## config.mk

```make
export PLATFORM = ihp-sg13g2
export DESIGN_NAME = mux_128
export DESIGN_NICKNAME = d
export VERILOG_FILES = /design/src/rtl/mux_128.sv
export SDC_FILE = /design/constraint.sdc
export NUM_CORES = 1
export LEC_CHECK = 0
export BUFFER_PORTS_ARGS = -buffer_cell sg13g2_buf_2
export CAP_MARGIN = 20
export CORE_AREA = 18 18 172 175
export CTS_CLUSTER_SIZE = 7
export DETAILED_ROUTE_END_ITERATION = 10
export DIE_AREA = 0 0 190 193
export GPL_TIMING_DRIVEN = 0
export PLACE_DENSITY = 0.94
export SYNTH_ARGS = -nofsm -noshare
export SYNTH_HDL_FRONTEND = slang
export SYNTH_SLANG_ARGS = --single-unit
```

## constraint.sdc

```tcl
create_clock -name clk -period 4.9 [get_ports clk]
set_input_delay 0.49 -clock clk [delete_from_list [all_inputs] [get_ports clk]]
set_output_delay 0.49 -clock clk [all_outputs]
set_load 0.02 [all_outputs]
```

## src/rtl/mux_128.sv

```systemverilog
// Registered 2:1 selector for full-width vector operands: out takes ina or inb
// one clock after sampling, with out_valid marking data loaded since reset.
module mux_128 #(
    parameter int WIDTH = 128
) (
    input  logic             clk,
    input  logic             reset,
    input  logic [0:WIDTH-1] ina,
    input  logic [0:WIDTH-1] inb,
    input  logic             sel,
    input  logic             en,
    output logic [0:WIDTH-1] out,
    output logic             out_valid
);

    // Handshake: there is no back-pressure. An edge with en=1 always captures,
    // and out_valid stays high from the first such edge until the next reset.
    logic [0:WIDTH-1] next_data;

    always_comb begin
        next_data = sel ? inb : ina;
    end

    always_ff @(posedge clk or posedge reset) begin
        if (reset) begin
            out       <= '0;
            out_valid <= 1'b0;
        end else if (en) begin
            out       <= next_data;
            out_valid <= 1'b1;
        end
    end

endmodule

```

# Yosys cells after proc, flatten, opt, wreduce, memory -nomap -nowiden
# Index checks and enable logic that the tools add are counted.
# word_totals
out_inout_bits	129
ff_bits	129
word_cells	3
inputBits	260
# classes
mux	1
# ops
cell	n
128-bit 2-to-1 mux	1

# Longest topological paths before layout
# Gate-level depths: netlist of the first run.
# depth
ltp_word	1
depth_mapped	5

# Worst setup path before layout of the first run
# OpenSTA, ideal clock, no wires.
# synth_path
kind	input to register
from	input sel
to	register out[0] (netlist name)
path_stages	5
n_path_buf	3
arrival_ps	973
path_slack_ps	3805
setup_time_ps	122
cell_sequence	buf_16 -> buf_16 -> buf_16 -> mux2_1 -> mux2_1
# synth_between
elab_chain_cells	1
# synth_lines
item	line	source
start: declaration	10	input logic sel,
128-bit 2-to-1 mux	21	next_data = sel ? inb : ina;
end signal: assignment	29	out <= next_data;
end: declaration	12	output logic [0:WIDTH-1] out,
# No other way between the ends.
# A chain may end at the register's enable or synchronous reset.

# Final worst setup path of the first run
# layout_path
from	input sel
to	register out[126] (netlist name)
# Same word-level chain as after synthesis.

==> results of run 1 <==
==> area by class of cell <==
class	count	area, sq um	area share [%]
inverters	1	5.44	0.0315
multi-input cells	257	4650	27.0
repair buffers	437	3870	22.4
clock buffers	49	1500	8.71
clock inverters	1	5.44	0.0315
flip-flops and latches	129	6320	36.6
plain buffers	30	905	5.24
==> stage by stage <==
stage	hold WS (ns)	cell area [sq um]	utilization (%)	setup WS, ns
after floorplan	0.348	11900	-	2.00
after global placement	0.291	15400	64.6	1.18
after detailed placement	0.309	15800	66.2	2.74
after CTS	0.316	17300	72.5	3.08
after global routing	0.321	17300	72.5	3.05
final	0.314	17300	72.5	3.11
==> state kept, by name (all words and copies together) (netlist names) <==
| signal | count |
|---|---|
| out_valid | 1 |
| out | 128 |
==> cells in the mapped netlist <==
cell	number	area, sq um
sg13g2_mux2_1	256	4640
sg13g2_buf_8	2	47.2
sg13g2_inv_1	1	5.44
sg13g2_or2_1	1	9.07
sg13g2_dfrbpq_1	129	6320
sg13g2_buf_2	2	18.1
sg13g2_buf_4	11	160
sg13g2_buf_16	15	680
==> per-layer routing <==
metal   share of wire, %  vias to the layer above
Metal5                 0                        -
Metal4               1.4                        0
Metal3                44                       52
Metal2                54                     2350
Metal1                 -                     2600
==> kinds of logic (layout without fill, tap and decap cells) <==
logic type / after synthesis / in the layout / share of synthesized area [%]
and+or+nand+nor: 1 / 1 / 0.0763
DFF: 129 / 129 / 53.2
buffers and inverters: 31 / 518 / 7.66
muxes: 256 / 256 / 39.1
==> critical path: stages <==
cell	delay [ns]
sg13g2_buf_16	0.05
sg13g2_buf_16	0.07
sg13g2_buf_1	0.56
sg13g2_buf_16	0.22
sg13g2_buf_1	0.27
sg13g2_mux2_1	0.25
sg13g2_mux2_1	0.12
==> worst max path at each step <==
stage	cells after the start	endpoint	from
detailed placement	7	out[126]$_DFFE_PP0P_	sel
CTS	7	out[126]$_DFFE_PP0P_	sel
finish	7	out[126]$_DFFE_PP0P_	sel
global route	7	out[126]$_DFFE_PP0P_	sel
floorplan	1	out[0]$_DFFE_PP0P_	reset
global placement	2	out[25]$_DFFE_PP0P_	reset
==> power by group <==
group / internal, uW / total (uW) / switching (uW)
Clock: 966 / 1350 / 386
Sequential: 1550 / 1600 / 42.9
Combinational: 275 / 499 / 224
==> flow_summary_export.csv, run 1 <==
group,metric,value,unit
power_and_ir_drop,power_density,200,mW/mm^2
synthesis,synth_sequential_area_ratio,53.2,%
layout,antenna-diode-count,0,
min_path,hold-path-cell-count,1,
sta,hold_violations,0,
worst_setup_path,critical_path.reg2reg.endpoint,"out[101]$_DFFE_PP0P_",
cts,clock_tree.root_cell,"sg13g2_buf_8",
grt,gr-usage-all-layers,11.0,%
die,start_util,49.9,%
synthesis,synth-seq-cells,129,
run_status,result_of_the_run,"complete, but fails checks",
placement,dpl.cell_count,854,
grt,globalRoutemetal3Util,17.7,%
grt,globalRoute.busiestLayer,"Metal2",
worst_setup_path,startpoint_type,"input pin",
synthesis,post_synth_inst_count,417,
synthesis,synth_cell_type_count,8,
cts,tritoncts,"built",
sta,slew_violations,0,
grt,grt_antenna_before_repair,0,
die,fp.dieW,190,um
grt,grt.metal4_usage,0.0746,%
layout,commonest_non_fill_non_tap_cell_in_the_layout,"sg13g2_buf_2",
worst_setup_path,critPathMaxFanout,8,
cts,post_cts.repair.setup_buffers,0,
grt,grt_pass1_vias,5610,
power_and_ir_drop,power.ir.vdd_worst,1.51,mV
detailed_routing,count_of_vias_placed_by_the_detailed_router,5002,
placement,gp_congestion,0.615,
flow_run,maxcap_viol_count,0,
sta,timing.final.crit_share,36.6,%
sta,unrepaired_setup_endpoints_after_global_routing,"false",
layout,most-common-layout-cells,"sg13g2_buf_2 (388), sg13g2_mux2_1 (256), sg13g2_dfrbpq_1 (129)",
worst_setup_path,critPathKind,"input pin to register",
grt,groute.layer.metal2.usage,27.6,%
grt,grt_pass1_wl,44.7,mm
sta,setup-violations-final,0,
power_and_ir_drop,totalPowerFinal,3450,uW
min_path,hp-start,"out[21]$_DFFE_PP0P_",
layout,final_net_count,1165,
layout,finalNonFillerCells,904,
sta,timing.final.crit_period,1.79,ns
sta,setup_total_negative_slack,0,ns
detailed_routing,detail_route.wirelength.metal2,17.1,mm
detailed_routing,route.final.wire_length,31.4,mm
die,std_cell_rows,41,
cts,cts_num_sinks,129,
detailed_routing,first_iter_violations,178,
layout,area_growth,45.3,%
synthesis,net_count_after_synthesis,677,
cts,cts_buffer_depth,3,
detailed_routing,vias_per_cell,5.53,
die,io_pins,389,
synthesis,synthesis.area,0.0119,sq mm
cts,worst_skew_pair.late_latency,0.35,ns
worst_setup_path,worstReg2RegStart,"out[101]$_DFFE_PP0P_",
worst_setup_path,critPathRequiredTime,5.14,ns
cts,clk_pin_slew_worst_paths,0.02,ns
cts,cts_resized,0,
die,floorplan.core_area,0.0238,sq mm
cts,number_of_hold_repair_buffers_added_at_the_cts_stage,0,
synthesis,synth.avg_cell_area,28.5,sq um
min_path,worstHoldPathType,"register to register",
die,floorplan.die.height,193,um
worst_setup_path,r2r_slack,4.46,ns
synthesis,yosys_warnings,1,
run_status,violations,"fanout limit",
detailed_routing,metal4RoutedLength,437,um
layout,layout.filler_cells,939,
die,die_area,0.0367,sq mm
placement,io_buffer_count,386,
sta,worst_slew_pin_slew,0.734,ns
grt,gr-total-overflow,0,
worst_setup_path,setup.worst_path.end_class,"register",
min_path,whs_endpoint,"out[21]$_DFFE_PP0P_",
detailed_routing,total_drc_errors_in_the_routed_layout,0,
grt,grt_max_degree,17,
power_and_ir_drop,leakage,0.598,uW
cts,cts-buffers-inserted,49,
sta,pins_over_their_fanout_limit,1,
sta,max-slew-margin-rel,70.7,%
cts,cts_max_level,5,
die,tapCellCount,0,
placement,post_detail_place_hpwl,26.1,mm
layout,final_layout_size_suffix_gt1_share,51.4,%
detailed_routing,drt_pass1_iterations,4,
worst_setup_path,critical_path_arrival,2.03,ns
detailed_routing,detail_route.wl_per_cell,34.8,um
sta,clock-skew-final,0,ns
worst_setup_path,worst_r2r_path_depth,1,
sta,max_clock_freq,558,MHz
detailed_routing,route.antenna.remaining_nets,0,
detailed_routing,wl_metal3,13.9,mm
(Power assumes the default switching activity.)
==> inputs of run 2 (changes only) <==
--- a/config.mk
+++ b/config.mk
@@ -7,12 +7,12 @@
 export LEC_CHECK = 0
 export BUFFER_PORTS_ARGS = -buffer_cell sg13g2_buf_2
 export CAP_MARGIN = 20
-export CORE_AREA = 18 18 172 175
+export CORE_AREA = 18 18 179 182
 export CTS_CLUSTER_SIZE = 7
 export DETAILED_ROUTE_END_ITERATION = 10
-export DIE_AREA = 0 0 190 193
+export DIE_AREA = 0 0 197 200
 export GPL_TIMING_DRIVEN = 0
-export PLACE_DENSITY = 0.94
+export PLACE_DENSITY = 0.87
 export SYNTH_ARGS = -nofsm -noshare
 export SYNTH_HDL_FRONTEND = slang
 export SYNTH_SLANG_ARGS = --single-unit
==> constraint.sdc (replaced) <==
create_clock -name clk -period 1.73 [get_ports clk]
set_input_delay 0.173 -clock clk [delete_from_list [all_inputs] [get_ports clk]]
set_output_delay 0.173 -clock clk [all_outputs]
set_load 0.02 [all_outputs]
==> flow_summary_export.csv, run 2 (synthesized netlist as in run 1, its figures left out) <==
group,metric,value,unit
power_and_ir_drop,pwr-share-comb,14.4,%
layout,final_layout_size_suffix_gt1_share,51.4,%
sta,setup-violations-final,0,
worst_setup_path,critPathRequiredTime,1.97,ns
die,die_area,0.0394,sq mm
grt,grt_pass1_wl,44.2,mm
grt,grt.metal4_usage,0,%
grt,grt_max_degree,17,
layout,register_bank_with_the_most_flops,"out",
layout,commonest_non_fill_non_tap_cell_in_the_layout,"sg13g2_buf_2",
cts,cts_max_level,5,
placement,dpl-instance-area,0.0158,sq mm
worst_setup_path,critical_path_depth,7,
sta,timing.final.crit_share,82.8,%
worst_setup_path,critPathMaxStageDelay,0.51,ns
power_and_ir_drop,power.share.clock,39.2,%
die,floorplan.die.height,200,um
placement,gp_congestion,0.610,
layout,top_regs,"out x128, out_valid x1",
die,tapCellCount,0,
power_and_ir_drop,leakage,0.731,uW
die,fp.dieW,197,um
detailed_routing,count_of_vias_placed_by_the_detailed_router,4946,
cts,cts_resized,0,
die,start_util,45.6,%
worst_setup_path,startpoint_type,"input pin",
detailed_routing,detail_route.wl_per_cell,34.0,um
grt,globalRoute.busiestLayer,"Metal2",
min_path,whs_endpoint,"out[93]$_DFFE_PP0P_",
cts,cts_buffer_depth,3,
detailed_routing,total_drc_errors_in_the_routed_layout,0,
grt,gr-total-overflow,0,
die,std_cell_rows,43,
layout,final_net_count,1167,
power_and_ir_drop,power_frac_seq,46.4,%
sta,slew_violations,0,
worst_setup_path,critical_path_slowest_stage_cell,"sg13g2_buf_1",
power_and_ir_drop,power_density,564,mW/mm^2
layout,area_growth,45.4,%
layout,most-common-layout-cells,"sg13g2_buf_2 (388), sg13g2_mux2_1 (256), sg13g2_dfrbpq_1 (129)",
sta,unrepaired_setup_endpoints_after_global_routing,"false",
detailed_routing,drt_pass1_iterations,4,
worst_setup_path,setup.worst_path.end_class,"register",
sta,max-slew-margin-rel,73.2,%
grt,grt_antenna_before_repair,0,
worst_setup_path,worst_path_dominant_cell_family,"buffers and inverters",
run_status,violations,"fanout limit",
worst_setup_path,worstReg2RegStart,"out[42]$_DFFE_PP0P_",
placement,post_detail_place_hpwl,25.7,mm
die,floorplan.core_area,0.0261,sq mm
die,io_pins,389,
placement,io_buffer_count,386,
sta,pins_over_their_fanout_limit,1,
cts,post_cts.repair.setup_buffers,0,
placement,placement.setup.worst_slack,-0.119,ns
power_and_ir_drop,power_report.internal_total,7920,uW
cts,worst_skew_pair.late_latency,0.36,ns
cts,clk_pin_slew_worst_paths,0.02,ns
sta,setup_ws,0.298,ns
grt,gr-usage-all-layers,10.2,%
sta,timing.final.crit_period,1.43,ns
grt,grt_pass1_vias,5740,
layout,finish.utilization,66.3,%
detailed_routing,route.final.wire_length,30.8,mm
worst_setup_path,critical_path.most_common_cell,"sg13g2_buf_16",
layout,layout.filler_cells,1164,
detailed_routing,vias_per_cell,5.46,
cts,cts-buffers-inserted,49,
layout,largest_reg_flops,128,
worst_setup_path,timing.critical_path.cells,"buf_16 > buf_16 > buf_1 > buf_16 > buf_1 > mux2_1 > mux2_1",
min_path,hp-start,"inb[93]",
detailed_routing,route.antenna.remaining_nets,0,
min_path,worstHoldPathType,"input pin to register",
worst_setup_path,r2r_slack,1.29,ns
worst_setup_path,critical_path_arrival,1.67,ns
power_and_ir_drop,power_switching,1820,uW
flow_run,maxcap_viol_count,0,
power_and_ir_drop,switching_share,18.7,%
sta,worst_slew_pin_slew,0.672,ns
worst_setup_path,critical_path.n_buffers_inverters,5,
cts,number_of_hold_repair_buffers_added_at_the_cts_stage,0,
layout,layout.cell_area.non_filler,0.0173,sq mm
sta,hold_ws,0.0881,ns
grt,groute.layer.metal2.usage,25.3,%
run_status,result_of_the_run,"complete, but fails checks",
cts,tritoncts,"built",
worst_setup_path,critPathKind,"input pin to register",
min_path,hold-path-cell-count,3,
sta,hold_violations,0,
power_and_ir_drop,totalPowerFinal,9740,uW
power_and_ir_drop,power.ir.vdd_worst,12.5,mV
sta,max_clock_freq,698,MHz
worst_setup_path,critical_path.reg2reg.endpoint,"out[42]$_DFFE_PP0P_",
cts,clock_tree.root_cell,"sg13g2_buf_8",
worst_setup_path,worst_r2r_path_depth,1,
worst_setup_path,critPathMaxFanout,8,
grt,globalRoutemetal3Util,16.7,%
detailed_routing,first_iter_violations,170,
layout,antenna-diode-count,0,
cts,cts_num_sinks,129,
sta,clock-skew-final,0,ns
==> run 2: metrics by stage <==
step	cells	TNS, ns
finish	906	0
global route	906	0
CTS	906	0
detailed placement	856	-1.21
global placement	803	-30.49
floorplan	417	0
==> run 2: area by class of cell <==
| type | instances | area (sq um) | share of cell area [%] |
|---|---|---|---|
| Clock inverter | 1 | 5.44 | 0.0315 |
| Sequential cell | 129 | 6320 | 36.6 |
| Inverter | 1 | 7.26 | 0.0420 |
| Clock buffer | 49 | 1500 | 8.70 |
| Multi-Input combinational cell | 257 | 4650 | 26.9 |
| Timing Repair Buffer | 439 | 3890 | 22.5 |
| Buffer | 30 | 905 | 5.24 |
==> run 2: per-layer routing <==
layer	vias to the layer above	routed length, um
Metal1	2608	-
Metal2	2318	16700
Metal3	20	14000
Metal4	0	150
Metal5	-	0
==> run 2: worst max-delay path by stage <==
stage / start / end / slack (ns)
floorplan: reset / out[0]$_DFFE_PP0P_ / 0.22
global placement: reset / out[9]$_DFFE_PP0P_ / -0.29
detailed placement: sel / out[1]$_DFFE_PP0P_ / -0.12
CTS: sel / out[1]$_DFFE_PP0P_ / 0.24
global route: sel / out[1]$_DFFE_PP0P_ / 0.20
finish: sel / out[1]$_DFFE_PP0P_ / 0.30
==> run 2: power by group through the flow <==
stage | Clock, uW | Combinational [uW] | Sequential (uW)
global route | 4000 | 1490 | 4550
CTS | 3840 | 1410 | 4520
detailed placement | 0 | 1410 | 4540
floorplan | 0 | 566 | 4740
global placement | 0 | 1350 | 4550
finish | 3820 | 1400 | 4520
==> inputs of run 3 (changes only) <==
==> constraint.sdc (replaced) <==
create_clock -name clk -period 1.43 [get_ports clk]
set_input_delay 0.143 -clock clk [delete_from_list [all_inputs] [get_ports clk]]
set_output_delay 0.143 -clock clk [all_outputs]
set_load 0.02 [all_outputs]
==> flow_summary_export.csv, run 3 (synthesized netlist as in run 1, its figures left out) <==
group,metric,value,unit
worst_setup_path,critical_path_arrival,1.33,ns
sta,setup-violations-final,0,
sta,timing.final.crit_period,1.09,ns
sta,unrepaired_setup_endpoints_after_global_routing,"false",
die,start_util,45.6,%
grt,groute.layer.metal2.usage,25.1,%
grt,grt.metal4_usage,0.149,%
detailed_routing,detail_route.wl_per_cell,34.1,um
detailed_routing,route.final.wire_length,30.9,mm
cts,clk_pin_slew_worst_paths,0.02,ns
cts,cts_num_sinks,129,
cts,cts_max_level,5,
layout,area_growth,45.5,%
detailed_routing,vias_per_cell,5.49,
cts,post_cts.repair.setup_buffers,0,
cts,cts-buffers-inserted,49,
grt,globalRoute.busiestLayer,"Metal2",
worst_setup_path,critPathKind,"input pin to register",
grt,grt_antenna_before_repair,0,
worst_setup_path,setup.worst_path.end_class,"register",
worst_setup_path,critPathRequiredTime,1.67,ns
min_path,worstHoldPathType,"input pin to register",
run_status,result_of_the_run,"complete, but fails checks",
placement,gp_congestion,0.627,
worst_setup_path,startpoint_type,"input pin",
layout,final_net_count,1167,
die,fp.dieW,197,um
cts,tritoncts,"built",
sta,worst_slew_pin_slew,0.367,ns
detailed_routing,wl_metal3,13.6,mm
die,die_area,0.0394,sq mm
placement,io_buffer_count,386,
layout,multi_input_comb_area,0.00465,sq mm
sta,hold_violations,0,
grt,gr-total-overflow,0,
die,floorplan.core_area,0.0261,sq mm
grt,grt_pass1_wl,43.9,mm
detailed_routing,drt_pass1_iterations,4,
power_and_ir_drop,power_density,681,mW/mm^2
cts,worst_skew_pair.late_latency,0.36,ns
grt,grt_pass1_vias,5588,
layout,top_regs,"out x128, out_valid x1",
detailed_routing,route.antenna.remaining_nets,0,
grt,grt_max_degree,17,
detailed_routing,metal4RoutedLength,412,um
layout,register_bank_with_the_most_flops,"out",
sta,max-slew-margin-rel,85.4,%
sta,setup_ws,0.343,ns
layout,final_layout_size_suffix_gt1_share,51.5,%
cts,cts_buffer_depth,3,
worst_setup_path,critPathMaxFanout,8,
cts,cts_resized,0,
layout,largest_reg_flops,128,
layout,antenna-diode-count,0,
die,io_pins,389,
sta,timing.final.crit_share,76.0,%
placement,placement.setup.worst_slack,-0.347,ns
sta,setup_total_negative_slack,0,ns
grt,globalRoutemetal3Util,16.3,%
die,tapCellCount,0,
cts,number_of_hold_repair_buffers_added_at_the_cts_stage,0,
sta,pins_over_their_fanout_limit,1,
sta,hold_ws,0.0523,ns
sta,clock-skew-final,0,ns
die,std_cell_rows,43,
placement,post_detail_place_hpwl,25.5,mm
layout,layout.filler_cells,1139,
detailed_routing,total_drc_errors_in_the_routed_layout,0,
detailed_routing,count_of_vias_placed_by_the_detailed_router,4970,
sta,max_clock_freq,920,MHz
run_status,violations,"fanout limit",
detailed_routing,detail_route.wirelength.metal2,16.9,mm
power_and_ir_drop,leakage,0.735,uW
layout,most-common-layout-cells,"sg13g2_buf_2 (389), sg13g2_mux2_1 (256), sg13g2_dfrbpq_1 (129)",
die,floorplan.die.height,200,um
sta,slew_violations,0,
detailed_routing,first_iter_violations,158,
grt,gr-usage-all-layers,10.1,%
cts,clock_tree.root_cell,"sg13g2_buf_8",
flow_run,maxcap_viol_count,0,
power_and_ir_drop,power.ir.vdd_worst,6.29,mV
layout,commonest_non_fill_non_tap_cell_in_the_layout,"sg13g2_buf_2",
layout,seqCellArea,0.00632,sq mm
==> run 3: changes by cell type in the layout (fill, tap and decap cells not counted) <==
cell / before / now
sg13g2_inv_2: 1 / 0
sg13g2_buf_2: 388 / 389
sg13g2_inv_4: 0 / 1
sg13g2_buf_1: 53 / 52
==> run 3: final cells by class <==
class,instances,share of cell area [%]
clock inverter,1,0.0315
buffer,30,5.24
sequential,129,36.6
multi-input combinational,257,26.9
inverter,1,0.0630
clock buffer,49,8.70
timing repair buffer,439,22.5
==> run 3: per-layer routing <==
metal   vias up  part of all wire (%)
Metal5        -                     0
Metal1     2621                     -
Metal4        0                   1.3
Metal2     2305                    55
Metal3       44                    44
==> run 3: stage by stage <==
step                area, sq um  total power [uW]  utilization (%)  std cells
floorplan                 11900              6410                -        417
global placement          15400              7130             59.1        803
detailed placement        15800              7200             60.5        856
CTS                       17300             11800             66.3        906
global route              17300             12100             66.3        906
finish                    17300             11800             66.3        906
==> run 3: worst paths after layout <==
| kind | cells after the start | start | slack (ns) | endpoint |
|---|---|---|---|---|
| max | 7 | sel | 0.34 | out[119]$_DFFE_PP0P_ |
| min | 3 | inb[56] | 0.05 | out[56]$_DFFE_PP0P_ |
| max reg2reg | 1 | out[73]$_DFFE_PP0P_ | 0.98 | out[73]$_DFFE_PP0P_ |
| min reg2reg | 1 | out_valid$_DFFE_PP0P_ | 0.31 | out_valid$_DFFE_PP0P_ |
| max in group asynchronous | 7 | reset | 0.41 | out[15]$_DFFE_PP0P_ |
| min in group asynchronous | 4 | reset | 0.28 | out[98]$_DFFE_PP0P_ |
==> run 3: critical path, cell delays in order <==
cell and delay, ns:
sg13g2_buf_16 0.05, sg13g2_buf_16 0.07, sg13g2_buf_2 0.31, sg13g2_buf_16 0.16
sg13g2_buf_1 0.22, sg13g2_mux2_1 0.24, sg13g2_mux2_1 0.12
==> run 3: power breakdown <==
group	switching, uW	internal (uW)	total, uW
clock	1290	3310	4600
combinational	762	939	1700
sequential	145	5320	5470
total	2200	9570	11800
